`src/rtl/accum_frame_amisha_pkg.sv`:
```
// Shared types and default sizing for the accum_frame_amisha frame accumulator.
package accum_pkg_amisha;

    localparam logic ST_ACC_ENC  = 1'b0;
    localparam logic ST_HOLD_ENC = 1'b1;

    typedef enum logic {
        ACC  = ST_ACC_ENC,
        HOLD = ST_HOLD_ENC
    } state_t;

    localparam int DEF_N     = 4;
    localparam int DEF_HW    = 4;
    localparam int DEF_LEN   = 8;
    localparam int DEF_CNT_W = 4;

endpackage

```
`src/rtl/accum_frame_amisha_adder.sv`:
```
// N-bit ripple-carry adder with carry-out, shared by the accumulator datapath.
module accum_frame_amisha_adder #(
    parameter int N = 4
) (
    input  logic [N-1:0] a,
    input  logic [N-1:0] b,
    output logic [N-1:0] sum,
    output logic         cout
);

    logic [N:0] carry;

    assign carry[0] = 1'b0;

    generate
        for (genvar gi = 0; gi < N; gi++) begin : g_bit
            assign sum[gi]      = a[gi] ^ b[gi] ^ carry[gi];
            assign carry[gi+1]  = (a[gi] & b[gi]) | (carry[gi] & (a[gi] ^ b[gi]));
        end
    endgenerate

    assign cout = carry[N];

endmodule

```
`src/rtl/accum_frame_amisha.sv`:
```
// Frame accumulator: sums LEN samples into {carry count, low word} and holds the result.
// Optional build macro ACC_SATURATE_EN makes the frame sum saturate instead of wrapping.
module accum_frame_amisha
    import accum_pkg_amisha::*;
#(
    parameter int N     = DEF_N,
    parameter int HW    = DEF_HW,
    parameter int LEN   = DEF_LEN,
    parameter int CNT_W = DEF_CNT_W
) (
    input  logic          clk_amisha,
    input  logic          reset_amisha,
    input  logic          in_valid_amisha,
    output logic          in_ready_amisha,
    input  logic [N-1:0]  in_data_amisha,
    input  logic          clear_amisha,
    output logic          out_valid_amisha,
    input  logic          out_ready_amisha,
    output logic [N+HW-1:0] out_sum_amisha,
    output logic          out_ovf_amisha
);

    state_t            state_reg, state_next;
    logic [N-1:0]      lo_reg, lo_next;
    logic [HW-1:0]     hi_reg, hi_next;
    logic [CNT_W-1:0]  cnt_reg, cnt_next;
    logic              ovf_reg, ovf_next;
    logic [N+HW-1:0]   out_sum_reg, out_sum_next;
    logic              out_ovf_reg, out_ovf_next;

    logic [N-1:0]      add_sum;
    logic              add_cout;
    logic              accept;
    logic              wrap;
    logic [N-1:0]      lo_acc;
    logic [HW-1:0]     hi_acc;
    logic              ovf_acc;

    accum_frame_amisha_adder #(.N(N)) u_adder (
        .a    (lo_reg),
        .b    (in_data_amisha),
        .sum  (add_sum),
        .cout (add_cout)
    );

    // A clear discards the pending result, so it is never offered in that cycle.
    assign in_ready_amisha  = (state_reg == ACC) && !reset_amisha && !clear_amisha;
    assign out_valid_amisha = (state_reg == HOLD) && !clear_amisha;
    assign out_sum_amisha   = out_sum_reg;
    assign out_ovf_amisha   = out_ovf_reg;

    assign accept = in_valid_amisha && in_ready_amisha;
    assign wrap   = (hi_reg == {HW{1'b1}}) && add_cout;

    always_comb begin
        ovf_acc = ovf_reg | wrap;
`ifdef ACC_SATURATE_EN
        if (ovf_reg || wrap) begin
            lo_acc = {N{1'b1}};
            hi_acc = {HW{1'b1}};
        end else begin
            lo_acc = add_sum;
            hi_acc = hi_reg + HW'(add_cout);
        end
`else
        lo_acc = add_sum;
        hi_acc = hi_reg + HW'(add_cout);
`endif
    end

    always_comb begin
        state_next   = state_reg;
        lo_next      = lo_reg;
        hi_next      = hi_reg;
        cnt_next     = cnt_reg;
        ovf_next     = ovf_reg;
        out_sum_next = out_sum_reg;
        out_ovf_next = out_ovf_reg;

        if (clear_amisha) begin
            state_next = ACC;
            lo_next    = '0;
            hi_next    = '0;
            cnt_next   = '0;
            ovf_next   = 1'b0;
        end else begin
            case (state_reg)
                ACC: begin
                    if (accept) begin
                        if (cnt_reg == CNT_W'(LEN - 1)) begin
                            out_sum_next = {hi_acc, lo_acc};
                            out_ovf_next = ovf_acc;
                            state_next   = HOLD;
                            lo_next      = '0;
                            hi_next      = '0;
                            cnt_next     = '0;
                            ovf_next     = 1'b0;
                        end else begin
                            lo_next  = lo_acc;
                            hi_next  = hi_acc;
                            ovf_next = ovf_acc;
                            cnt_next = cnt_reg + 1'b1;
                        end
                    end
                end
                HOLD: begin
                    if (out_ready_amisha) begin
                        state_next = ACC;
                    end
                end
                default: state_next = ACC;
            endcase
        end
    end

    always_ff @(posedge clk_amisha) begin
        if (reset_amisha) begin
            state_reg   <= ACC;
            lo_reg      <= '0;
            hi_reg      <= '0;
            cnt_reg     <= '0;
            ovf_reg     <= 1'b0;
            out_sum_reg <= '0;
            out_ovf_reg <= 1'b0;
        end else begin
            state_reg   <= state_next;
            lo_reg      <= lo_next;
            hi_reg      <= hi_next;
            cnt_reg     <= cnt_next;
            ovf_reg     <= ovf_next;
            out_sum_reg <= out_sum_next;
            out_ovf_reg <= out_ovf_next;
        end
    end

endmodule

```
`config.mk`:
```
export PLATFORM = ihp-sg13g2
export DESIGN_NAME = accum_frame_amisha
export DESIGN_NICKNAME = d
export VERILOG_FILES = /design/src/rtl/accum_frame_amisha_pkg.sv /design/src/rtl/accum_frame_amisha_adder.sv /design/src/rtl/accum_frame_amisha.sv
export SDC_FILE = /design/constraint.sdc
export NUM_CORES = 1
export LEC_CHECK = 0
export BUFFER_PORTS_ARGS = -buffer_cell sg13g2_buf_4
export CORE_MARGIN = 17
export CORE_UTILIZATION = 53
export CTS_BUF_LIST = sg13g2_buf_2
export CTS_CLUSTER_SIZE = 5
export DETAILED_ROUTE_END_ITERATION = 7
export PLACE_DENSITY_LB_ADDON = 0.1
export SETUP_SLACK_MARGIN = 0.5
export SLEW_MARGIN = 40
export SYNTH_ARGS = -nofsm -noshare
export SYNTH_HDL_FRONTEND = slang
export SYNTH_SLANG_ARGS = --single-unit
```
`constraint.sdc`:
```
create_clock -name clk_amisha -period 1.3 [get_ports clk_amisha]
set_clock_uncertainty 0.05 [all_clocks]
set_input_delay 0.195 -clock clk_amisha [delete_from_list [all_inputs] [get_ports clk_amisha]]
set_output_delay 0.195 -clock clk_amisha [all_outputs]
set_load 0.02 [all_outputs]
```
==> reports/metrics.cfg, run 1 <==
[layout]
n_antenna_cell = 0
syn_to_final_growth_pct = 38.6
layout.cells.non_filler = 253
drive_above_1_share = 0.285
largest_reg_flops = 8
layout.nets = 261

[floorplan]
io_pins = 20
taps = 0
start_util = 0.577
rows = 17
die-height_um = 103
die_x_um = 103
dieArea_mm2 = 0.0107
fp.coreArea_mm2 = 0.00441

[synth]
netlist_area_mm2 = 0.00255
ys_types = 31
synth_top_area_frac = 0.443
syn_avg_cell_area_um2 = 15.1
syn_inst = 169
synth-main-ff-cell = dfrbpq_1
yosysMostFrequentCell = dfrbpq_1
yosysTopAreaCell = dfrbpq_1
synth_seq_cells = 23
seq_area_frac_synth = 0.443
netlist_top_cells_area = dfrbpq_1 (44%), nand2_1 (5.1%), a21oi_1 (4.3%), o21ai_1 (4.3%), nand3_1 (3.6%)
synth_common_cells = dfrbpq_1 (23), nand2_1 (18), a21oi_1 (12), nor2_1 (12), o21ai_1 (12)
yosys_warnings = 1

[drt]
drcViolationCount = 0
via_count = 1497
first_pass_iters = 4
drt_iter0_drc = 162
drt_wl_total_um = 5370
antenna_left = 0
avgRoutedWirePerCell_um = 21.2
via_per_inst = 5.92

[timing]
timing.final.crit_share = 0.979
rsz0062_at_grt = yes
drv_fanout = 0
fmax_mhz = 785
worst_pin_slew_ns = 0.219
final_hold_viol_count = 0
setup_tns_ns = 0
drv_slew = 0
finalSetupViolCount = 0
period_needed_ns = 1.27
max_slew_margin = 0.913

[cts]
cts_tree = built
cts_hold_buf = 0
clk_pin_slew_ns = 0.09
ctsRootBufferMaster = buf_2
numClockSinks = 23
numCtsBuffers = 5
clk_path_buf_depth = 2
insertion_delay_ns = 0.21
htree_levels = 2

[setup_path]
crit_slowest_cell = dfrbpq_2
crit_top_cell = buf_1
crit_path_start_kind = flip-flop
crit_required_ns = 1.32
arrival_ns = 1.29
path_cells = a22oi_1 > or3_1 > buf_1 > buf_2 > buf_1 > buf_1 > a21oi_2 > o21ai_1 > nand4_1
crit_buf_inv = 4
slowest_delay_ns = 0.22
critPathTopFamily = buffers and inverters
endpoint_kind = flip-flop
cp_max_fo = 4
crit_type = flip-flop to flip-flop

[placement]
place_congestion = 0.481
placedCellCount = 215
io_buffers = 19
hpwlAfterDp_um = 3500

[grt]
grt_usage = 0.0675
grt.overflow.total = 0
grt_pass1_vias = 1422
grt_pass1_wl_um = 8070
grt_start_max_net_pins = 9
antenna_found_initial = 0

[run]
cap_violations = 0

[power_and_ir_drop]
p_per_area_mw_per_mm2 = 388
peakVddDrop_v = 0.00556
power.leakage_uw = 0.0789
power_uw = 1370

[worst_hold_path]
hp-class = input pin to flip-flop

[run_status]
outcome = completed

==> placed cells by master (no fill, tap or decap), drive strengths merged, types with 6 or more instances in the layout <==
master,instances
a21oi,12
and2,6
buf,69
dfrbpq,23
inv,8
nand2,19
nand3,10
nor2,12
nor2b,6
nor3,7
o21ai,12
tiehi,23
==> through the flow <==
step                       util  hold slack, ns  setup WS [ns]  instance area [um^2]
after floorplan               -           0.199          0.168                  2780
after global placement    0.688           0.211         0.0529                  3040
after detailed placement  0.688           0.219         0.0276                  3040
after CTS                 0.739          0.0881          0.100                  3260
after global routing      0.800          0.0750        -0.0308                  3530
final                     0.800           0.107         0.0269                  3530
==> logic make-up (layout without fill, tap and decap cells) <==
family | count (synthesis) | in the layout | synth area share
compound gates | 37 | 37 | 0.150
xor+xnor | 8 | 8 | 0.0456
buf+inv | 15 | 77 | 0.0428
flops | 23 | 23 | 0.443
mux | 2 | 2 | 0.0143
other cells | 1 | 23 | 0.00285
simple gates | 83 | 83 | 0.302
==> area by class of cell <==
type	count	area (um^2)
clock inverter	1	5.44
sequential	23	1140
multi-input combinational	130	1410
tie	23	167
timing repair buffer	62	700
clock buffer	7	63.5
inverter	7	38.1
fill	185	884
==> routing by layer <==
| layer | GRT usage | vias to the layer above | wire length [um] |
|---|---|---|---|
| Metal1 | - | 760 | - |
| Metal2 | 0.176 | 656 | 2750 |
| Metal3 | 0.0947 | 81 | 2130 |
| Metal4 | 0.0118 | 0 | 490 |
| Metal5 | 0 | - | 0 |
==> worst paths after layout <==
kind | start | end | slack [ns] | cells past startpoint
hold / removal | reset_amisha | out_sum_amisha[1] | 0.11 | 2
hold reg to reg | cnt_reg[3] | cnt_reg[3] | 0.25 | 2
setup reg to reg | lo_reg[1] | lo_reg[3] | 0.03 | 9
setup / recovery | lo_reg[1] | lo_reg[3] | 0.03 | 9
==> report_power, final <==
group          internal (uW)  switching, uW
clock network            109            157
logic                   50.9           72.7
registers                969           10.7
total                   1130            240
==> repair_timing <==
action	in CTS	in global routing
setup buffers	16	14
endpoints found under the setup margin	25	31
resized for setup	9	33
pin swaps	14	16
Power figures use the tool's default switching activity.
==> run 2: changes to the inputs <==
- PLACE_DENSITY: unset -> 0.78
- PLACE_DENSITY_LB_ADDON: 0.1 -> unset
==> run 2 against run 1 <==
Via count about the same. Final cell count increased by 1.2%. Power increased by 0.70%.
==> reports/metrics.cfg, run 2 (synthesis results as in run 1) <==
[run_status]
outcome = completed

[worst_hold_path]
hp-class = input pin to flip-flop

[layout]
largest_reg_flops = 8  ; unchanged
syn_to_final_growth_pct = 42.9
multi_input_area_mm2 = 0.00140  ; -0.26%
n_antenna_cell = 0  ; unchanged
fin_util = 0.825  ; +0.0251
layout.cells.non_filler = 256  ; +1.2%
layout.nets = 264  ; +1.1%
num-fill-cells = 180  ; -2.7%
layout_common_cells = buf_1 (29), tiehi (23), buf_2 (15)
final_common_cell = buf_1
drive_above_1_share = 0.301  ; +0.0162
seq_area_mm2 = 0.00114  ; -0.16%

[floorplan]
io_pins = 20  ; unchanged
die_x_um = 103  ; unchanged
die-height_um = 103  ; unchanged
rows = 17  ; unchanged
start_util = 0.577  ; unchanged
dieArea_mm2 = 0.0107  ; unchanged
taps = 0  ; unchanged
fp.coreArea_mm2 = 0.00441  ; unchanged

[drt]
drt_iter0_drc = 110  ; -32%
via_count = 1496  ; -0.067%
drt_wl_total_um = 5470  ; +1.9%
wl_metal4_um = 387  ; -21%
avgRoutedWirePerCell_um = 21.3  ; +0.67%
wl_metal2_um = 2960  ; +7.8%
wl_metal3_um = 2110  ; -0.52%
drcViolationCount = 0  ; unchanged
antenna_left = 0  ; unchanged
first_pass_iters = 4  ; unchanged
via_per_inst = 5.84  ; -1.2%

[cts]
cts_tree = built
clk_pin_slew_ns = 0.08  ; about the same
numCtsBuffers = 5  ; unchanged
ctsRootBufferMaster = buf_2
clk_path_buf_depth = 2  ; unchanged
htree_levels = 2  ; unchanged
numClockSinks = 23  ; unchanged
insertion_delay_ns = 0.21  ; about the same

[timing]
fin_ws_ns = 0.0941  ; +0.0672 ns
fmax_mhz = 829  ; +5.6%
drv_slew = 0  ; unchanged
worst_pin_slew_ns = 0.213  ; -0.00618 ns
worst_hold_slack_ns = 0.0919  ; -0.0155 ns
finalSetupViolCount = 0  ; unchanged
period_needed_ns = 1.21  ; -0.0672 ns
final_hold_viol_count = 0  ; unchanged
drv_fanout = 0  ; unchanged
rsz0062_at_grt = yes
timing.final.crit_share = 0.928  ; -0.0517
max_slew_margin = 0.915  ; +0.00247
setup_tns_ns = 0  ; unchanged

[grt]
antenna_found_initial = 0  ; unchanged
grt_start_max_net_pins = 9  ; unchanged
grt_pass1_vias = 1454  ; +2.3%
grt_usage = 0.0733  ; +0.00577
grt.overflow.total = 0  ; unchanged
grt_pass1_wl_um = 8760  ; +8.6%

[placement]
placedCellCount = 215  ; unchanged
io_buffers = 19  ; unchanged
hpwlAfterDp_um = 3530  ; +0.98%
place_congestion = 0.504  ; +4.8%
post-place-ws_ns = 0.0429  ; +0.0153 ns

[power_and_ir_drop]
p_clk_frac = 0.195  ; about the same
intPower_uw = 1130  ; +0.40%
p_switching_uw = 245  ; +2.1%
power.leakage_uw = 0.0763  ; -3.4%
swShare = 0.178  ; +0.00248
sequentialPowerShare = 0.711  ; -0.005
power_frac_comb = 0.094  ; +0.004
peakVddDrop_v = 0.00505  ; -9.2%
p_per_area_mw_per_mm2 = 379  ; -2.4%

[setup_path]
crit_path_start_kind = flip-flop
cp_max_fo = 8  ; +4
crit_required_ns = 1.35  ; +0.03 ns
arrival_ns = 1.26  ; -0.03 ns
endpoint_kind = flip-flop
crit_type = flip-flop to flip-flop

[run]
cap_violations = 0  ; unchanged

[run 2: cell count changes in the layout (fill, tap and decap cells not counted), moves of 2 or more]
cell | previous run | this run
a21oi_1 | 7 | 9
a21oi_2 | 5 | 3
and2_1 | 4 | 2
and2_2 | 2 | 4
buf_1 | 31 | 29
buf_4 | 17 | 14
buf_8 | 7 | 14
[run 2: cell type report]
class / count / area share
multi-input cells: 130 / 0.386
clock buffers: 7 / 0.0175
repair buffers: 65 / 0.224
tie cells: 23 / 0.0459
flip-flops and latches: 23 / 0.314
clock inverters: 1 / 0.00150
inverters: 7 / 0.0105
[run 2: repair_timing]
| item | CTS | global route |
|---|---|---|
| hold buffers | 0 | 0 |
| pin swaps | 21 | 23 |
| setup buffers | 23 | 10 |
| setup endpoints to repair | 25 | 33 |
| resized for setup | 27 | 22 |
[run 2: path summary, 6_finish.rpt]
kind,from,to,slack [ns],cells after the start
worst max-delay path,lo_reg[0],out_sum_amisha[7],0.09,6
worst min register to register,cnt_reg[3],cnt_reg[3],0.25,2
worst max register to register,lo_reg[0],out_sum_amisha[7],0.09,6
worst min-delay path,reset_amisha,out_sum_amisha[1],0.09,2
[run 2: stage by stage]
| stage | area, um^2 | total power [uW] |
|---|---|---|
| finish | 3640 | 1380 |
| CTS | 3440 | 1380 |
| detailed placement | 3040 | 1100 |
| floorplan | 2780 | 1060 |
| global placement | 3040 | 1090 |
| global route | 3640 | 1430 |
[run 2: layer usage]
metal	part of all wire	track usage	vias up
Metal1	-	-	767
Metal2	0.54	0.205	665
Metal3	0.39	0.0998	64
Metal4	0.071	0.00228	0
Metal5	0	0	-
[run 2: power by group through the flow]
stage,registers [uW],clock network [uW],logic [uW]
floorplan,996,0,63.7
global placement,999,0,96.2
detailed placement,1000,0,98.5
CTS,977,283,119
global route,977,311,142
finish,979,269,130
[run 2: worst max-delay path, stage by stage, from the launching register on]
cell and delay [ns]:
dfrbpq_2 0.21, a22oi_1 0.09, or4_1 0.21, a221oi_1 0.16
buf_2 0.16, mux2_1 0.18, nand2_1 0.04
==> run 3: changes to the inputs <==
==> constraint.sdc (replaced) <==
create_clock -name clk_amisha -period 1.3 [get_ports clk_amisha]
set_clock_uncertainty 0.05 [all_clocks]
set_input_delay 0.065 -clock clk_amisha [delete_from_list [all_inputs] [get_ports clk_amisha]]
set_output_delay 0.065 -clock clk_amisha [all_outputs]
set_load 0.02 [all_outputs]
==> run 3 against run 2 <==
Wire length rose by 6.2%. Power rose by 0.84%. Via count rose by 5.0%. Hold slack got worse by 0.012 ns. Critical endpoint is now ovf_reg. Largest cell class unchanged. Largest power group unchanged.
==> reports/metrics.cfg, run 3 (synthesis results as in run 1) <==
[run_status]
outcome = completed

[timing]
fin_ws_ns = 0.00369  ; -0.0904 ns
worst_pin_slew_ns = 0.262  ; +0.0491 ns
period_needed_ns = 1.30  ; +0.0904 ns
drv_slew = 0  ; unchanged
fmax_mhz = 771  ; -7.0%
timing.final.crit_share = 0.997  ; +0.0695
setup_tns_ns = 0  ; unchanged
rsz0062_at_grt = yes
max_slew_margin = 0.896  ; -0.0196
finalSetupViolCount = 0  ; unchanged
final_hold_viol_count = 0  ; unchanged
drv_fanout = 0  ; unchanged
worst_hold_slack_ns = 0.0794  ; -0.0125 ns

[floorplan]
taps = 0  ; unchanged
io_pins = 20  ; unchanged
fp.coreArea_mm2 = 0.00441  ; unchanged
start_util = 0.577  ; unchanged
die-height_um = 103  ; unchanged
dieArea_mm2 = 0.0107  ; unchanged
die_x_um = 103  ; unchanged
rows = 17  ; unchanged

[worst_hold_path]
worstHoldStart = in_data_amisha[0]
hp-class = input pin to flip-flop
hold_end = out_sum_amisha[0]
holdPathStages = 4  ; +2

[drt]
via_count = 1571  ; +5.0%
avgRoutedWirePerCell_um = 22.5  ; +5.4%
drt_wl_total_um = 5810  ; +6.2%
antenna_left = 0  ; unchanged
drt_iter0_drc = 218  ; +98%
drcViolationCount = 0  ; unchanged
first_pass_iters = 4  ; unchanged
via_per_inst = 6.09  ; +4.2%

[cts]
clk_pin_slew_ns = 0.09  ; about the same
cts_tree = built
numClockSinks = 23  ; unchanged
numCtsBuffers = 5  ; unchanged
clk_path_buf_depth = 2  ; unchanged
insertion_delay_ns = 0.22  ; about the same
htree_levels = 2  ; unchanged
ctsRootBufferMaster = buf_2

[setup_path]
r2r_start = lo_reg[2]
arrival_ns = 1.34  ; +0.08 ns
reg2reg_slack_ns = 0.004  ; -0.09 ns
crit_required_ns = 1.34  ; about the same
crit_type = flip-flop to flip-flop
crit_path_start_kind = flip-flop
endpoint_kind = flip-flop
cp_max_fo = 5  ; -3
r2r_cells = 7  ; +1
regToRegEndpoint = ovf_reg

[layout]
n_antenna_cell = 0  ; unchanged
layout.nets = 266  ; +0.76%
syn_to_final_growth_pct = 41.6
layout_common_cells = buf_1 (31), tiehi (23), buf_4 (18)
multi_input_area_mm2 = 0.00139  ; -1.2%
seq_area_mm2 = 0.00114  ; -0.32%
final_common_cell = buf_1
largest_reg_flops = 8  ; unchanged
layout.cells.non_filler = 258  ; +0.78%
drive_above_1_share = 0.267  ; -0.0333
num-fill-cells = 164  ; -8.9%

[power_and_ir_drop]
p_per_area_mw_per_mm2 = 386  ; +1.8%
power.leakage_uw = 0.0790  ; +3.6%
peakVddDrop_v = 0.00323  ; -36%

[grt]
grt_start_max_net_pins = 9  ; unchanged
grt_pass1_wl_um = 8380  ; -4.4%
grt_pass1_vias = 1378  ; -5.2%
grt_usage = 0.0705  ; -0.00274
antenna_found_initial = 0  ; unchanged
grt.overflow.total = 0  ; unchanged

[placement]
placedCellCount = 212  ; -1.4%
post-place-ws_ns = 0.0101  ; -0.0328 ns
hpwlAfterDp_um = 3640  ; +3.1%
io_buffers = 19  ; unchanged
place_congestion = 0.471  ; -6.5%

[run]
cap_violations = 0  ; unchanged

==> run 3: cell types whose count changed in the layout (fill, tap and decap cells not counted), sizes merged <==
| cell | change |
|---|---|
| dlygate4sd3 | +2 |
==> run 3: worst max-delay path by stage <==
| stage | startpoint | endpoint | cells past startpoint | slack, ns |
|---|---|---|---|---|
| after global placement | lo_reg[0] | out_sum_amisha[7] | 6 | 0.07 |
| final | lo_reg[2] | ovf_reg | 7 | 0.004 |
| after detailed placement | lo_reg[0] | out_sum_amisha[7] | 6 | 0.01 |
| after global routing | lo_reg[0] | ovf_reg | 7 | -0.1 |
| after CTS | lo_reg[1] | out_sum_amisha[7] | 6 | 0.05 |
| after floorplan | lo_reg[1] | out_sum_amisha[7] | 7 | 0.17 |
==> run 3: power by group <==
group | total (uW) | switching, uW | internal, uW
clock network | 277 | 169 | 109
registers | 977 | 10.2 | 967
logic | 135 | 78.0 | 56.8
total | 1390 | 257 | 1130
==> run 3: repair_timing <==
action	4_1_cts	5_1_grt
hold buffers	1	1
pin swaps	13	22
hold endpoints to repair	2	1
gates resized for setup	8	29
endpoints found under the setup margin	24	25
setup buffers	15	21
==> run 3: worst max-delay path, cell delays in order, from the launching register on <==
cell      delay (ns)
dfrbpq_2        0.24
nor2_1          0.06
or4_1           0.25
buf_1           0.10
a221oi_1        0.13
buf_2           0.12
nand3_1         0.10
a21oi_1         0.11
==> run 3: layout make-up <==
cell class                 count  area share
sequential                    23       0.316
clock buffer                   7      0.0176
inverter                       7      0.0106
clock inverter                 1     0.00151
timing repair buffer          67       0.223
tie                           23      0.0463
multi-input combinational    130       0.385
==> run 3: metrics by stage <==
step	area [um^2]	util	power, uW
floorplan	2790	-	1060
finish	3600	0.817	1390
detailed placement	3020	0.684	1100
global placement	3020	0.684	1090
CTS	3250	0.738	1370
global route	3600	0.817	1450
==> run 3: routing by layer <==
layer	routed length [um]	GRT usage
Metal2	3030	0.189
Metal3	2260	0.103
Metal4	498	0.00182
Metal5	13	0
